===== config.mk =====
export PLATFORM = ihp-sg13g2
export DESIGN_NAME = game_timer_flat
export DESIGN_NICKNAME = d
export VERILOG_FILES = /design/src/rtl/game_timer_if.sv /design/src/rtl/game_timer.sv /design/src/flat_wrapper.sv
export SDC_FILE = /design/constraint.sdc
export NUM_CORES = 1
export LEC_CHECK = 0
export BUFFER_PORTS_ARGS = -buffer_cell sg13g2_buf_4
export CAP_MARGIN = 20
export CORE_MARGIN = 22
export CORE_UTILIZATION = 40
export DETAILED_ROUTE_END_ITERATION = 7
export PLACE_DENSITY_LB_ADDON = 0.1
export SYNTH_ARGS = -nofsm -noshare
export SYNTH_HDL_FRONTEND = slang
export SYNTH_SLANG_ARGS = --single-unit

===== constraint.sdc =====
create_clock -name clk -period 2.5 [get_ports clk]
set_input_delay 0.5 -clock clk [delete_from_list [all_inputs] [get_ports clk]]
set_output_delay 0.5 -clock clk [all_outputs]
set_load 0.05 [all_outputs]

===== src/rtl/game_timer_if.sv =====
// Control/status bundle between the game controller and the countdown timer.
interface game_timer_if;
    logic       start;
    logic [7:0] load_val;
    logic       tick;
    logic       hold;
    logic [7:0] tcount_bits;
    logic       running;
    logic       time_up;
    logic       done;

    // Controller side: drives requests, observes count and status.
    modport master (
        output start, load_val, tick, hold,
        input  tcount_bits, running, time_up, done
    );

    // Timer side.
    modport slave (
        input  start, load_val, tick, hold,
        output tcount_bits, running, time_up, done
    );
endinterface


===== src/rtl/game_timer.sv =====
// Loadable down-counting game timer: one decrement every TICKS_PER_STEP ticks,
// with registered running/time_up levels and a one-cycle done pulse on expiry.
module game_timer #(
    parameter int unsigned TICKS_PER_STEP = 4
) (
    input  logic         clk,
    input  logic         reset,
    game_timer_if.slave  bus
);

    localparam int unsigned PW = (TICKS_PER_STEP > 1) ? $clog2(TICKS_PER_STEP) : 1;
    localparam logic [PW-1:0] PrescMax = PW'(TICKS_PER_STEP - 1);

    typedef enum logic [1:0] {StIdle, StRun, StExpired} state_e;

    state_e        state_q, state_d;
    logic [7:0]    count_q, count_d;
    logic [PW-1:0] presc_q, presc_d;
    logic          running_q, running_d;
    logic          time_up_q, time_up_d;
    logic          done_q, done_d;

    // Next-state: start beats hold, hold beats tick; a tick colliding with start is dropped.
    always_comb begin
        state_d = state_q;
        count_d = count_q;
        presc_d = presc_q;
        done_d  = 1'b0;

        if (bus.start) begin
            presc_d = '0;
            if (bus.load_val != 8'd0) begin
                count_d = bus.load_val;
                state_d = StRun;
            end else begin
                count_d = 8'd0;
                state_d = StExpired;
                done_d  = 1'b1;
            end
        end else if (state_q == StRun && bus.tick && !bus.hold) begin
            if (presc_q == PrescMax) begin
                presc_d = '0;
                count_d = count_q - 8'd1;
                // RUN never holds 0, so this decrement cannot wrap.
                if (count_q == 8'd1) begin
                    state_d = StExpired;
                    done_d  = 1'b1;
                end
            end else begin
                presc_d = presc_q + 1'b1;
            end
        end

        running_d = (state_d == StRun);
        time_up_d = (state_d == StExpired);
    end

    // State and registered outputs, synchronous reset.
    always_ff @(posedge clk) begin
        if (reset) begin
            state_q   <= StIdle;
            count_q   <= 8'd0;
            presc_q   <= '0;
            running_q <= 1'b0;
            time_up_q <= 1'b0;
            done_q    <= 1'b0;
        end else begin
            state_q   <= state_d;
            count_q   <= count_d;
            presc_q   <= presc_d;
            running_q <= running_d;
            time_up_q <= time_up_d;
            done_q    <= done_d;
        end
    end

    assign bus.tcount_bits = count_q;
    assign bus.running     = running_q;
    assign bus.time_up     = time_up_q;
    assign bus.done        = done_q;

endmodule


===== src/flat_wrapper.sv =====
// flat-port wrapper written by rule: the top's interface ports become plain ports
module game_timer_flat 
#(
    parameter int unsigned TICKS_PER_STEP = 4
)
  (clk, reset, bus_start, bus_load_val, bus_tick, bus_hold, bus_tcount_bits, bus_running, bus_time_up, bus_done);
  game_timer_if bus_i ();
  input  logic clk;
  input  logic reset;
  input wire logic [$bits(bus_i.start)-1:0] bus_start;
  input wire logic [$bits(bus_i.load_val)-1:0] bus_load_val;
  input wire logic [$bits(bus_i.tick)-1:0] bus_tick;
  input wire logic [$bits(bus_i.hold)-1:0] bus_hold;
  output wire logic [$bits(bus_i.tcount_bits)-1:0] bus_tcount_bits;
  output wire logic [$bits(bus_i.running)-1:0] bus_running;
  output wire logic [$bits(bus_i.time_up)-1:0] bus_time_up;
  output wire logic [$bits(bus_i.done)-1:0] bus_done;
  assign bus_i.start = bus_start;
  assign bus_i.load_val = bus_load_val;
  assign bus_i.tick = bus_tick;
  assign bus_i.hold = bus_hold;
  assign bus_tcount_bits = bus_i.tcount_bits;
  assign bus_running = bus_i.running;
  assign bus_time_up = bus_i.time_up;
  assign bus_done = bus_i.done;
  game_timer #(.TICKS_PER_STEP(TICKS_PER_STEP)) u_core (.clk(clk), .reset(reset), .bus(bus_i));
endmodule

==> results.txt, run 1 <==
Leak: 113 nW
Most common cell in the netlist: dfrbpq_1
Tcrit/Tclk final: 50.9%
Global Route Usage Sum: 4.45%
Pins over their fanout limit: 0
Worst EP arrival: 1.33 ns
Die area: 11300 um^2
Post-CTS Hold Fix Bufs: 0
Post-synth top cells: 15 x dfrbpq_1, 11 x a21oi_1, 9 x inv_1, 9 x nor2_1, 7 x nor3_1
Critical Path End Type: register
Initial antenna violation count: 0
# diodes: 0
Root buffer cell: buf_2
Clk slew on worst S/H paths: 0.06 ns
GRT overflow: 0
Fmax: 786 MHz
RSZ-0062 raised after global routing: no
Synth-to-Final Area Change: 31.1%
Share of cells above drive strength 1: 22.5%
CTS tree: built
Fin Setup TNS: 0 ns
Fin crit period: 1.27 ns
WL/cell: 23.4 um
Via count: 809
Largest family of logic cells by synthesized area: simple AND/OR/NAND/NOR gates
Placer congestion estimate: 0.513
Post-synthesis cell type count: 23
Post-synthesis cell count: 98
First-pass GRT wire length: 5130 um
CP max FO: 8
DRC errors left: 0
Post-CTS setup repair buffer count: 0
Placed Cells: 136
CTS Buf Count: 5
CP Cell Sequence: buf_4 > nand2b_2 > nor4_2 > buf_1 > a21oi_1 > nor4_2
Status: complete, no violations
Nets: 156
Hold path depth: 2
Worst skew pair latency: 0.19 ns
Initial drt markers: 26
Starting Density: 41.4%
Final hold vios: 0
Drt via density: 5.70
Area leader, netlist: dfrbpq_1
Worst hold slack: 0.320 ns
Hpwl dp: 2660 um
Overall Power: 0.000513 W
Area fraction of the dominant cell type after synthesis: 47.0%
DR pass1 iterations: 4
H-tree depth: 2
Multiplexer area fraction after synthesis: 0%
Post-synth top flop: dfrbpq_1
Max stage delay on crit path: 0.20 ns
Antenna Nets Post-Route: 0
CP max-delay cell: buf_1
Largest net degree at the start of global routing: 9
#FFs+latches synth: 15
Critical path class: primary input to register
Xor/xnor cell area share of the yosys netlist: 3.72%
Ys Warns: 1
Chip Height: 106 um
Simple-gate portion of the synthesized area: 31.8%
Port buffer count: 23
Maxcap violations: 0
Worst-margin pin slew: 0.237 ns
Pwr per Cell Area: 251 nW/um^2
Worst clock skew: 0.00929 ns
Maximum vdd drop: 1790 uV
Crit path launch type: primary input
Final cell count without fillers: 142
Die span in x: 106 um
Final setup viols: 0
Compound-Gate Fraction of Synth Area: 11.5%
Slew Viols, Final: 0
Clk sinks: 15
Worst r2r path cells: 5
I/O Pins: 24
Cell row count: 16
CTS Buffer Depth: 2
Largest cells by area after synthesis: dfrbpq_1 47%, a21oi_1 6.4%, nor2_1 4.2%
Syn Area/Cell: 15.9 um^2
Vias in the first global route: 841
Seq/Total Area, Yosys: 47.0%
Worst hold path class: register to register
N_taps: 0
Drt total wl: 3330 um
Crit path top cell by count: nor4_2
Critical Path RT: 2.56 ns
Post-Synthesis Cell Area: 1560 um^2
Post_cts resized: 0
Core area: 3770 um^2
Slew HR: 90.5%
## through the flow
stage	setup WS [ns]	cell area, um^2	utilization (%)
2_1_floorplan	1.19	1660	-
3_3_place_gp	1.09	2000	52.9
3_5_place_dp	1.04	2000	52.9
4_1_cts	1.24	2050	54.3
5_1_grt	1.20	2050	54.3
6_report	1.23	2050	54.3
## where the power goes
| part | switching [W] | internal, W |
|---|---|---|
| logic | 0.0000421 | 0.0000309 |
| clock network | 0.0000576 | 0.0000408 |
| registers | 0.00000722 | 0.000335 |
## worst paths after layout
| path | slack (ns) | startpoint | to |
|---|---|---|---|
| setup reg to reg | 1.35 | u_core.bus.tcount_bits[0] | u_core.bus.tcount_bits[6] |
| hold / removal | 0.32 | u_core.state_q[1] | u_core.state_q[1] |
| hold reg to reg | 0.32 | u_core.state_q[1] | u_core.state_q[1] |
| setup / recovery | 1.23 | bus_hold | u_core.bus.tcount_bits[6] |
## final cells by class
type / count / area, um^2
Sequential cell: 15 / 735
Timing Repair Buffer: 28 / 370
Multi-Input combinational cell: 69 / 735
Clock buffer: 5 / 45.4
Clock inverter: 1 / 5.44
Fill cell: 239 / 1730
Tie cell: 15 / 109
Inverter: 9 / 49.0
## layout by cell type, fill, tap and decap left out
cell type and count:
buf_4 23, a21oi_1 11, nand2_1 3, and2_1 2, dfrbpq_1 15, nand2b_2 1, nand2b_1 4, xnor2_1 4
nor2b_1 1, and3_1 1, nand3b_1 1, buf_2 5, or4_1 3, and4_1 3, nor4_1 5, o21ai_1 4
buf_1 5, nor3_1 7, inv_1 10, nor2_1 9, tiehi 15, or2_1 4, a221oi_1 3, nor4_2 3
## routing by layer
metal	up-vias	part of all wire, %	track usage (%)	wire length, um
Metal1	432	-	-	-
Metal3	18	43	6.98	1440
Metal2	357	54	11.4	1800
Metal4	2	2.6	0	85
Metal5	-	0.30	0	10
## critical path: cells and delay by family
family / cells / cell delay [ns]
AND/OR/NAND/NOR: 3 / 0.46
AO/OA/AOI/OAI: 1 / 0.12
buffers and inverters: 2 / 0.26
## sequential cells by signal (all words and copies together), names as in the netlist
signal,count
u_core.bus.done,1
u_core.bus.running,1
u_core.bus.tcount_bits,8
u_core.bus.time_up,1
u_core.presc_q,2
u_core.state_q,2
## cells by family after synthesis
group                  count (synthesis)
flip-flops                            15
AO/OA/AOI/OAI                         18
other                                  1
AND/OR/NAND/NOR                       47
XOR/XNOR                               4
buffers and inverters                 13
Note: power is estimated with default switching activity, not from simulation.
==> run 2: changes to the inputs <==
==> constraint.sdc (replaced) <==
create_clock -name clk -period 1.2 [get_ports clk]
set_input_delay 0.24 -clock clk [delete_from_list [all_inputs] [get_ports clk]]
set_output_delay 0.24 -clock clk [all_outputs]
set_load 0.05 [all_outputs]
==> run 2 against run 1 <==
Count of clock-buffer cells in the layout unchanged. Non-clock buffer count rose by 5. Clock power rose by 100%. Combinational power increased by 110%. Critical path depth shrank 1. Critical endpoint is now u_core.state_q[1].
==> results.txt, run 2 (synthesis results as in run 1) <==
Status: complete, no violations (unchanged)
Chip Height: 106 um (unchanged)
CP max FO: 8 (unchanged)
Pins over their fanout limit: 0 (unchanged)
Largest register FFs: 8 (unchanged)
Worst EP arrival: 1.18 ns (was 1.33 ns)
Slew HR: 91.4% (was 90.5%)
Via count: 816 (was 809)
Clk sinks: 15 (unchanged)
Die span in x: 106 um (unchanged)
Clk slew on worst S/H paths: 0.05 ns (was 0.06 ns)
H-tree depth: 2 (unchanged)
First-pass GRT wire length: 5030 um (was 5130 um)
Initial antenna violation count: 0 (unchanged)
Max stage delay on crit path: 0.22 ns (was 0.20 ns)
# diodes: 0 (unchanged)
Metal4 routed WL: 59 um (was 85 um)
Root buffer cell: buf_2 (unchanged)
Worst skew pair latency: 0.19 ns (about the same)
Pwr per Cell Area: 512 nW/um^2 (was 251 nW/um^2)
Drt via density: 5.55 (was 5.70)
Post_cts resized: 0 (unchanged)
Synth-to-Final Area Change: 33.6% (was 31.1%)
Slew Viols, Final: 0 (unchanged)
Placer congestion estimate: 0.517 (was 0.513)
Critical Path End Type: register (unchanged)
Critical Path RT: 1.27 ns (was 2.56 ns)
Global Route Usage Sum: 4.35% (was 4.45%)
Fin Setup TNS: 0 ns (unchanged)
I/O Pins: 24 (unchanged)
Share of cells above drive strength 1: 22.4% (was 22.5%)
Routed length on Metal2: 1690 um (was 1800 um)
Nets: 161 (was 156)
Tcrit/Tclk final: 92.4%
Crit path launch type: register (was primary input)
Crit path top cell by count: a21oi_1 (was nor4_2)
Final instance area: 2090 um^2 (was 2050 um^2)
Initial drt markers: 26 (unchanged)
GRT overflow: 0 (unchanged)
RSZ-0062 raised after global routing: no (unchanged)
Commonest non-fill, non-tap cells in the layout: 23 x buf_4, 15 x dfrbpq_1, 15 x tiehi, 11 x a21oi_1, 10 x inv_1 (unchanged)
Vias in the first global route: 820 (was 841)
Placed instance area: 2040 um^2 (was 2000 um^2)
Worst hold path class: primary input to register (was register to register)
Core area: 3770 um^2 (unchanged)
WL/cell: 21.7 um (was 23.4 um)
Die area: 11300 um^2 (unchanged)
CP Cell Sequence: nand2b_1 > buf_1 > nor4_1 > a21oi_1 > a21oi_1 (was buf_4 > nand2b_2 > nor4_2 > buf_1 > a21oi_1 > nor4_2)
Leak: 114 nW (was 113 nW)
Worst clock skew: 0.00740 ns (was 0.00929 ns)
Drt total wl: 3200 um (was 3330 um)
Fin crit period: 1.11 ns
Maxcap violations: 0 (unchanged)
CP max-delay cell: nor4_1 (was buf_1)
Final hold vios: 0 (unchanged)
DRC errors left: 0 (unchanged)
CTS tree: built (unchanged)
Fmax: 902 MHz
Post-CTS setup repair buffer count: 0 (unchanged)
Maximum vdd drop: 2720 uV (was 1790 uV)
Hpwl dp: 2610 um (was 2660 um)
Starting Density: 41.4% (unchanged)
Final setup viols: 0 (unchanged)
Cell row count: 16 (unchanged)
Largest net degree at the start of global routing: 9 (unchanged)
Worst-margin pin slew: 0.215 ns (was 0.237 ns)
Critical path class: register to register (was primary input to register)
Post-CTS Hold Fix Bufs: 0 (unchanged)
N_taps: 0 (unchanged)
CTS Buffer Depth: 2 (unchanged)
Most common cell after layout, fill and taps aside: buf_4 (unchanged)
CTS Buf Count: 5 (unchanged)
DR pass1 iterations: 4 (unchanged)
Metal3 WL post-DR: 1450 um (was 1440 um)
Antenna Nets Post-Route: 0 (unchanged)
Port buffer count: 23 (unchanged)
==> run 2: changes by cell type in the layout (fill, tap and decap cells not counted), sizes merged <==
cell	previous run	this run
buf	33	38
==> run 2: critical path, delay by kind of cell (launching register included) <==
kind / cells / cell delay, ns
and+or+nand+nor: 2 / 0.34
DFF: 1 / 0.19
buffers and inverters: 1 / 0.16
AOI/OAI and AO/OA: 2 / 0.29
==> run 2: stage by stage <==
step	setup slack (ns)	hold WS, ns	power (W)	util (%)	cells
floorplan	0.0476	0.286	0.000810	-	112
global placement	0.108	0.302	0.000876	53.9	141
detailed placement	0.0690	0.308	0.000877	53.9	141
CTS	0.0814	0.192	0.00107	55.3	147
global route	0.000664	0.184	0.00111	55.3	147
finish	0.0909	0.192	0.00107	55.3	147
==> run 2: final timing paths <==
path / start / endpoint / slack, ns / depth (start not counted)
worst max register to register: u_core.state_q[1] / u_core.state_q[1] / 0.09 / 5
worst min-delay path: reset / u_core.bus.tcount_bits[1] / 0.19 / 2
worst min register to register: u_core.state_q[1] / u_core.bus.time_up / 0.32 / 2
worst max-delay path: u_core.state_q[1] / u_core.state_q[1] / 0.09 / 5
==> run 2: layer usage <==
| layer | track usage (%) | share of wire, % |
|---|---|---|
| Metal2 | 11.4 | 53 |
| Metal4 | 0 | 1.8 |
| Metal3 | 6.69 | 45 |
| Metal5 | 0 | 0 |
==> run 2: cell type report <==
class / instances / area [um^2]
tie: 15 / 109
multi-input combinational: 69 / 735
clock inverter: 1 / 5.44
clock buffer: 5 / 45.4
inverter: 9 / 49.0
sequential: 15 / 735
fill: 224 / 1690
timing repair buffer: 33 / 408
==> run 2: power breakdown <==
group / switching [W] / internal (W) / total [W]
Clock: 0.000116 / 0.0000847 / 0.000201
Combinational: 0.0000896 / 0.0000665 / 0.000156
Sequential: 0.0000139 / 0.000698 / 0.000712
Total: 0.000219 / 0.000849 / 0.00107
==> run 3: changes to the inputs <==
--- a/config.mk
+++ b/config.mk
@@ -10,6 +10,7 @@
 export CORE_MARGIN = 22
 export CORE_UTILIZATION = 40
 export DETAILED_ROUTE_END_ITERATION = 7
+export GPL_TIMING_DRIVEN = 0
 export PLACE_DENSITY_LB_ADDON = 0.1
 export SYNTH_ARGS = -nofsm -noshare
 export SYNTH_HDL_FRONTEND = slang
==> run 3 against run 2 <==
Clock power shrank 2%. Worst setup slack lost 0.026 ns. Die area is the same. Sequential share of layout area down 0.69 points. Critical endpoint is now u_core.bus.tcount_bits[6].
==> results.txt, run 3 (synthesis results as in run 1) <==
Root buffer cell: buf_2 (unchanged)
Starting Density: 41.4% (unchanged)
Antenna Nets Post-Route: 0 (unchanged)
Worst R2R Setup Slack: 0.06 ns (was 0.09 ns)
Initial antenna violation count: 0 (unchanged)
Final hold vios: 0 (unchanged)
Core area: 3770 um^2 (unchanged)
Synth-to-Final Area Change: 36.2% (was 33.6%)
Placed instance area: 2030 um^2 (was 2040 um^2)
Chip Height: 106 um (unchanged)
Worst hold slack: 0.246 ns (was 0.192 ns)
Most common cell after layout, fill and taps aside: buf_4 (unchanged)
Nets: 164 (was 161)
N_taps: 0 (unchanged)
Slew Viols, Final: 0 (unchanged)
Crit path top cell by count: nor4_2 (was a21oi_1)
Critical Path RT: 1.25 ns (was 1.27 ns)
Worst path buffer plus inverter count: 1 (unchanged)
Pins over their fanout limit: 0 (unchanged)
Commonest non-fill, non-tap cells in the layout: 25 x buf_4, 15 x dfrbpq_1, 15 x tiehi (was 23 x buf_4, 15 x dfrbpq_1, 15 x tiehi, 11 x a21oi_1, 10 x inv_1)
Worst-margin pin slew: 0.239 ns (was 0.215 ns)
CP max FO: 8 (unchanged)
WL/cell: 21.5 um (was 21.7 um)
CTS tree: built (unchanged)
Clk slew on worst S/H paths: 0.05 ns (about the same)
Die area: 11300 um^2 (unchanged)
Max stage delay on crit path: 0.22 ns (about the same)
Post-CTS Hold Fix Bufs: 0 (unchanged)
DR pass1 iterations: 4 (unchanged)
Crit path max-delay family: simple AND/OR/NAND/NOR gates (unchanged)
H-tree depth: 2 (unchanged)
Fill cells: 230 (was 224)
Pwr per Cell Area: 501 nW/um^2 (was 512 nW/um^2)
Worst skew pair latency: 0.18 ns (was 0.19 ns)
Slew HR: 90.5% (was 91.4%)
Largest net degree at the start of global routing: 9 (unchanged)
Drt total wl: 3230 um (was 3200 um)
Vias in the first global route: 849 (was 820)
I/O Pins: 24 (unchanged)
Area of the multi-input gates: 740 um^2 (was 735 um^2)
Die span in x: 106 um (unchanged)
Placer congestion estimate: 0.522 (was 0.517)
Fin Setup TNS: 0 ns (unchanged)
Critical Path End Type: register (unchanged)
Global Route Usage Sum: 4.41% (was 4.35%)
CTS Buf Count: 5 (unchanged)
Hpwl dp: 2520 um (was 2610 um)
Crit path launch type: register (unchanged)
Fmax: 881 MHz (was 902 MHz)
Reg area: 735 um^2 (unchanged)
Worst clock skew: 0.00738 ns (was 0.00740 ns)
Critical path class: register to register (unchanged)
Status: complete, no violations (unchanged)
First-pass GRT wire length: 5150 um (was 5030 um)
# diodes: 0 (unchanged)
Overall Power: 0.00107 W (about the same)
CP max-delay cell: dfrbpq_1 (was nor4_1)
Maximum vdd drop: 3430 uV (was 2720 uV)
Final setup viols: 0 (unchanged)
Port buffer count: 23 (unchanged)
Via count: 809 (was 816)
Clk sinks: 15 (unchanged)
Largest register FFs: 8 (unchanged)
Leak: 110 nW (was 114 nW)
Maxcap violations: 0 (unchanged)
GRT overflow: 0 (unchanged)
Drt via density: 5.39 (was 5.55)
Worst hold path class: primary input to register (unchanged)
Post-layout util: 56.4% (was 55.3%)
Cell row count: 16 (unchanged)
Worst EP arrival: 1.18 ns (about the same)
Share of cells above drive strength 1: 24.0% (was 22.4%)
CTS Buffer Depth: 2 (unchanged)
Tcrit/Tclk final: 94.6% (was 92.4%)
Fin crit period: 1.14 ns (was 1.11 ns)
Final instance area: 2130 um^2 (was 2090 um^2)
CP Cell Sequence: nand3b_1 > nor4_2 > buf_4 > a21oi_1 > nor4_2 (was nand2b_1 > buf_1 > nor4_1 > a21oi_1 > a21oi_1)
DRC errors left: 0 (unchanged)
Initial drt markers: 86 (was 26)
==> run 3: cell count changes in the layout (fill, tap and decap cells not counted) <==
cell / change
buf_1: +1
a21oi_2: +1
buf_4: +2
a21oi_1: -1
==> run 3: power breakdown <==
part           internal [W]  total, W  switching, W
clock network     0.0000847  0.000196      0.000112
registers          0.000698  0.000713     0.0000151
logic             0.0000684  0.000156     0.0000879
total              0.000851   0.00107      0.000215
==> run 3: per-layer routing <==
layer	vias up	routed length (um)	GRT usage (%)
Metal2	349	1710	11.2
Metal3	12	1480	6.98
Metal1	448	-	-
Metal4	0	29	0
Metal5	-	0	0
==> run 3: path summary, 6_finish.rpt <==
check	end	start	depth (start not counted)
worst max-delay path	u_core.bus.tcount_bits[6]	u_core.presc_q[0]	5
worst min-delay path	u_core.bus.tcount_bits[1]	bus_load_val[1]	3
worst max register to register	u_core.bus.tcount_bits[6]	u_core.presc_q[0]	5
worst min register to register	u_core.bus.time_up	u_core.state_q[1]	2
==> run 3: worst reg2reg max path, stage delays in order, from the launching register on <==
cell,delay (ns)
dfrbpq_1,0.22
nand3b_1,0.20
nor4_2,0.20
buf_4,0.16
a21oi_1,0.08
nor4_2,0.14
==> run 3: final cells by class <==
cell class / instances / share of cell area (%)
Inverter: 9 / 2.30
Multi-Input combinational cell: 69 / 34.8
Tie cell: 15 / 5.12
Clock inverter: 1 / 0.256
Buffer: 4 / 1.71
Sequential cell: 15 / 34.5
Clock buffer: 5 / 2.13
Timing Repair Buffer: 32 / 19.2
==> run 3: per-stage QoR <==
step	setup WS, ns	instances
floorplan	0.0476	112
global placement	-0.0912	135
detailed placement	-0.0413	140
CTS	0.0252	146
global route	-0.0280	150
finish	0.0650	150
==> run 3: repair_timing <==
item / in CTS / in global routing
pin swaps: 0 / 1
gates cloned: 0 / 0
setup endpoints to repair: 5 / 5
setup buffers: 0 / 4
gates resized for setup: 2 / 2
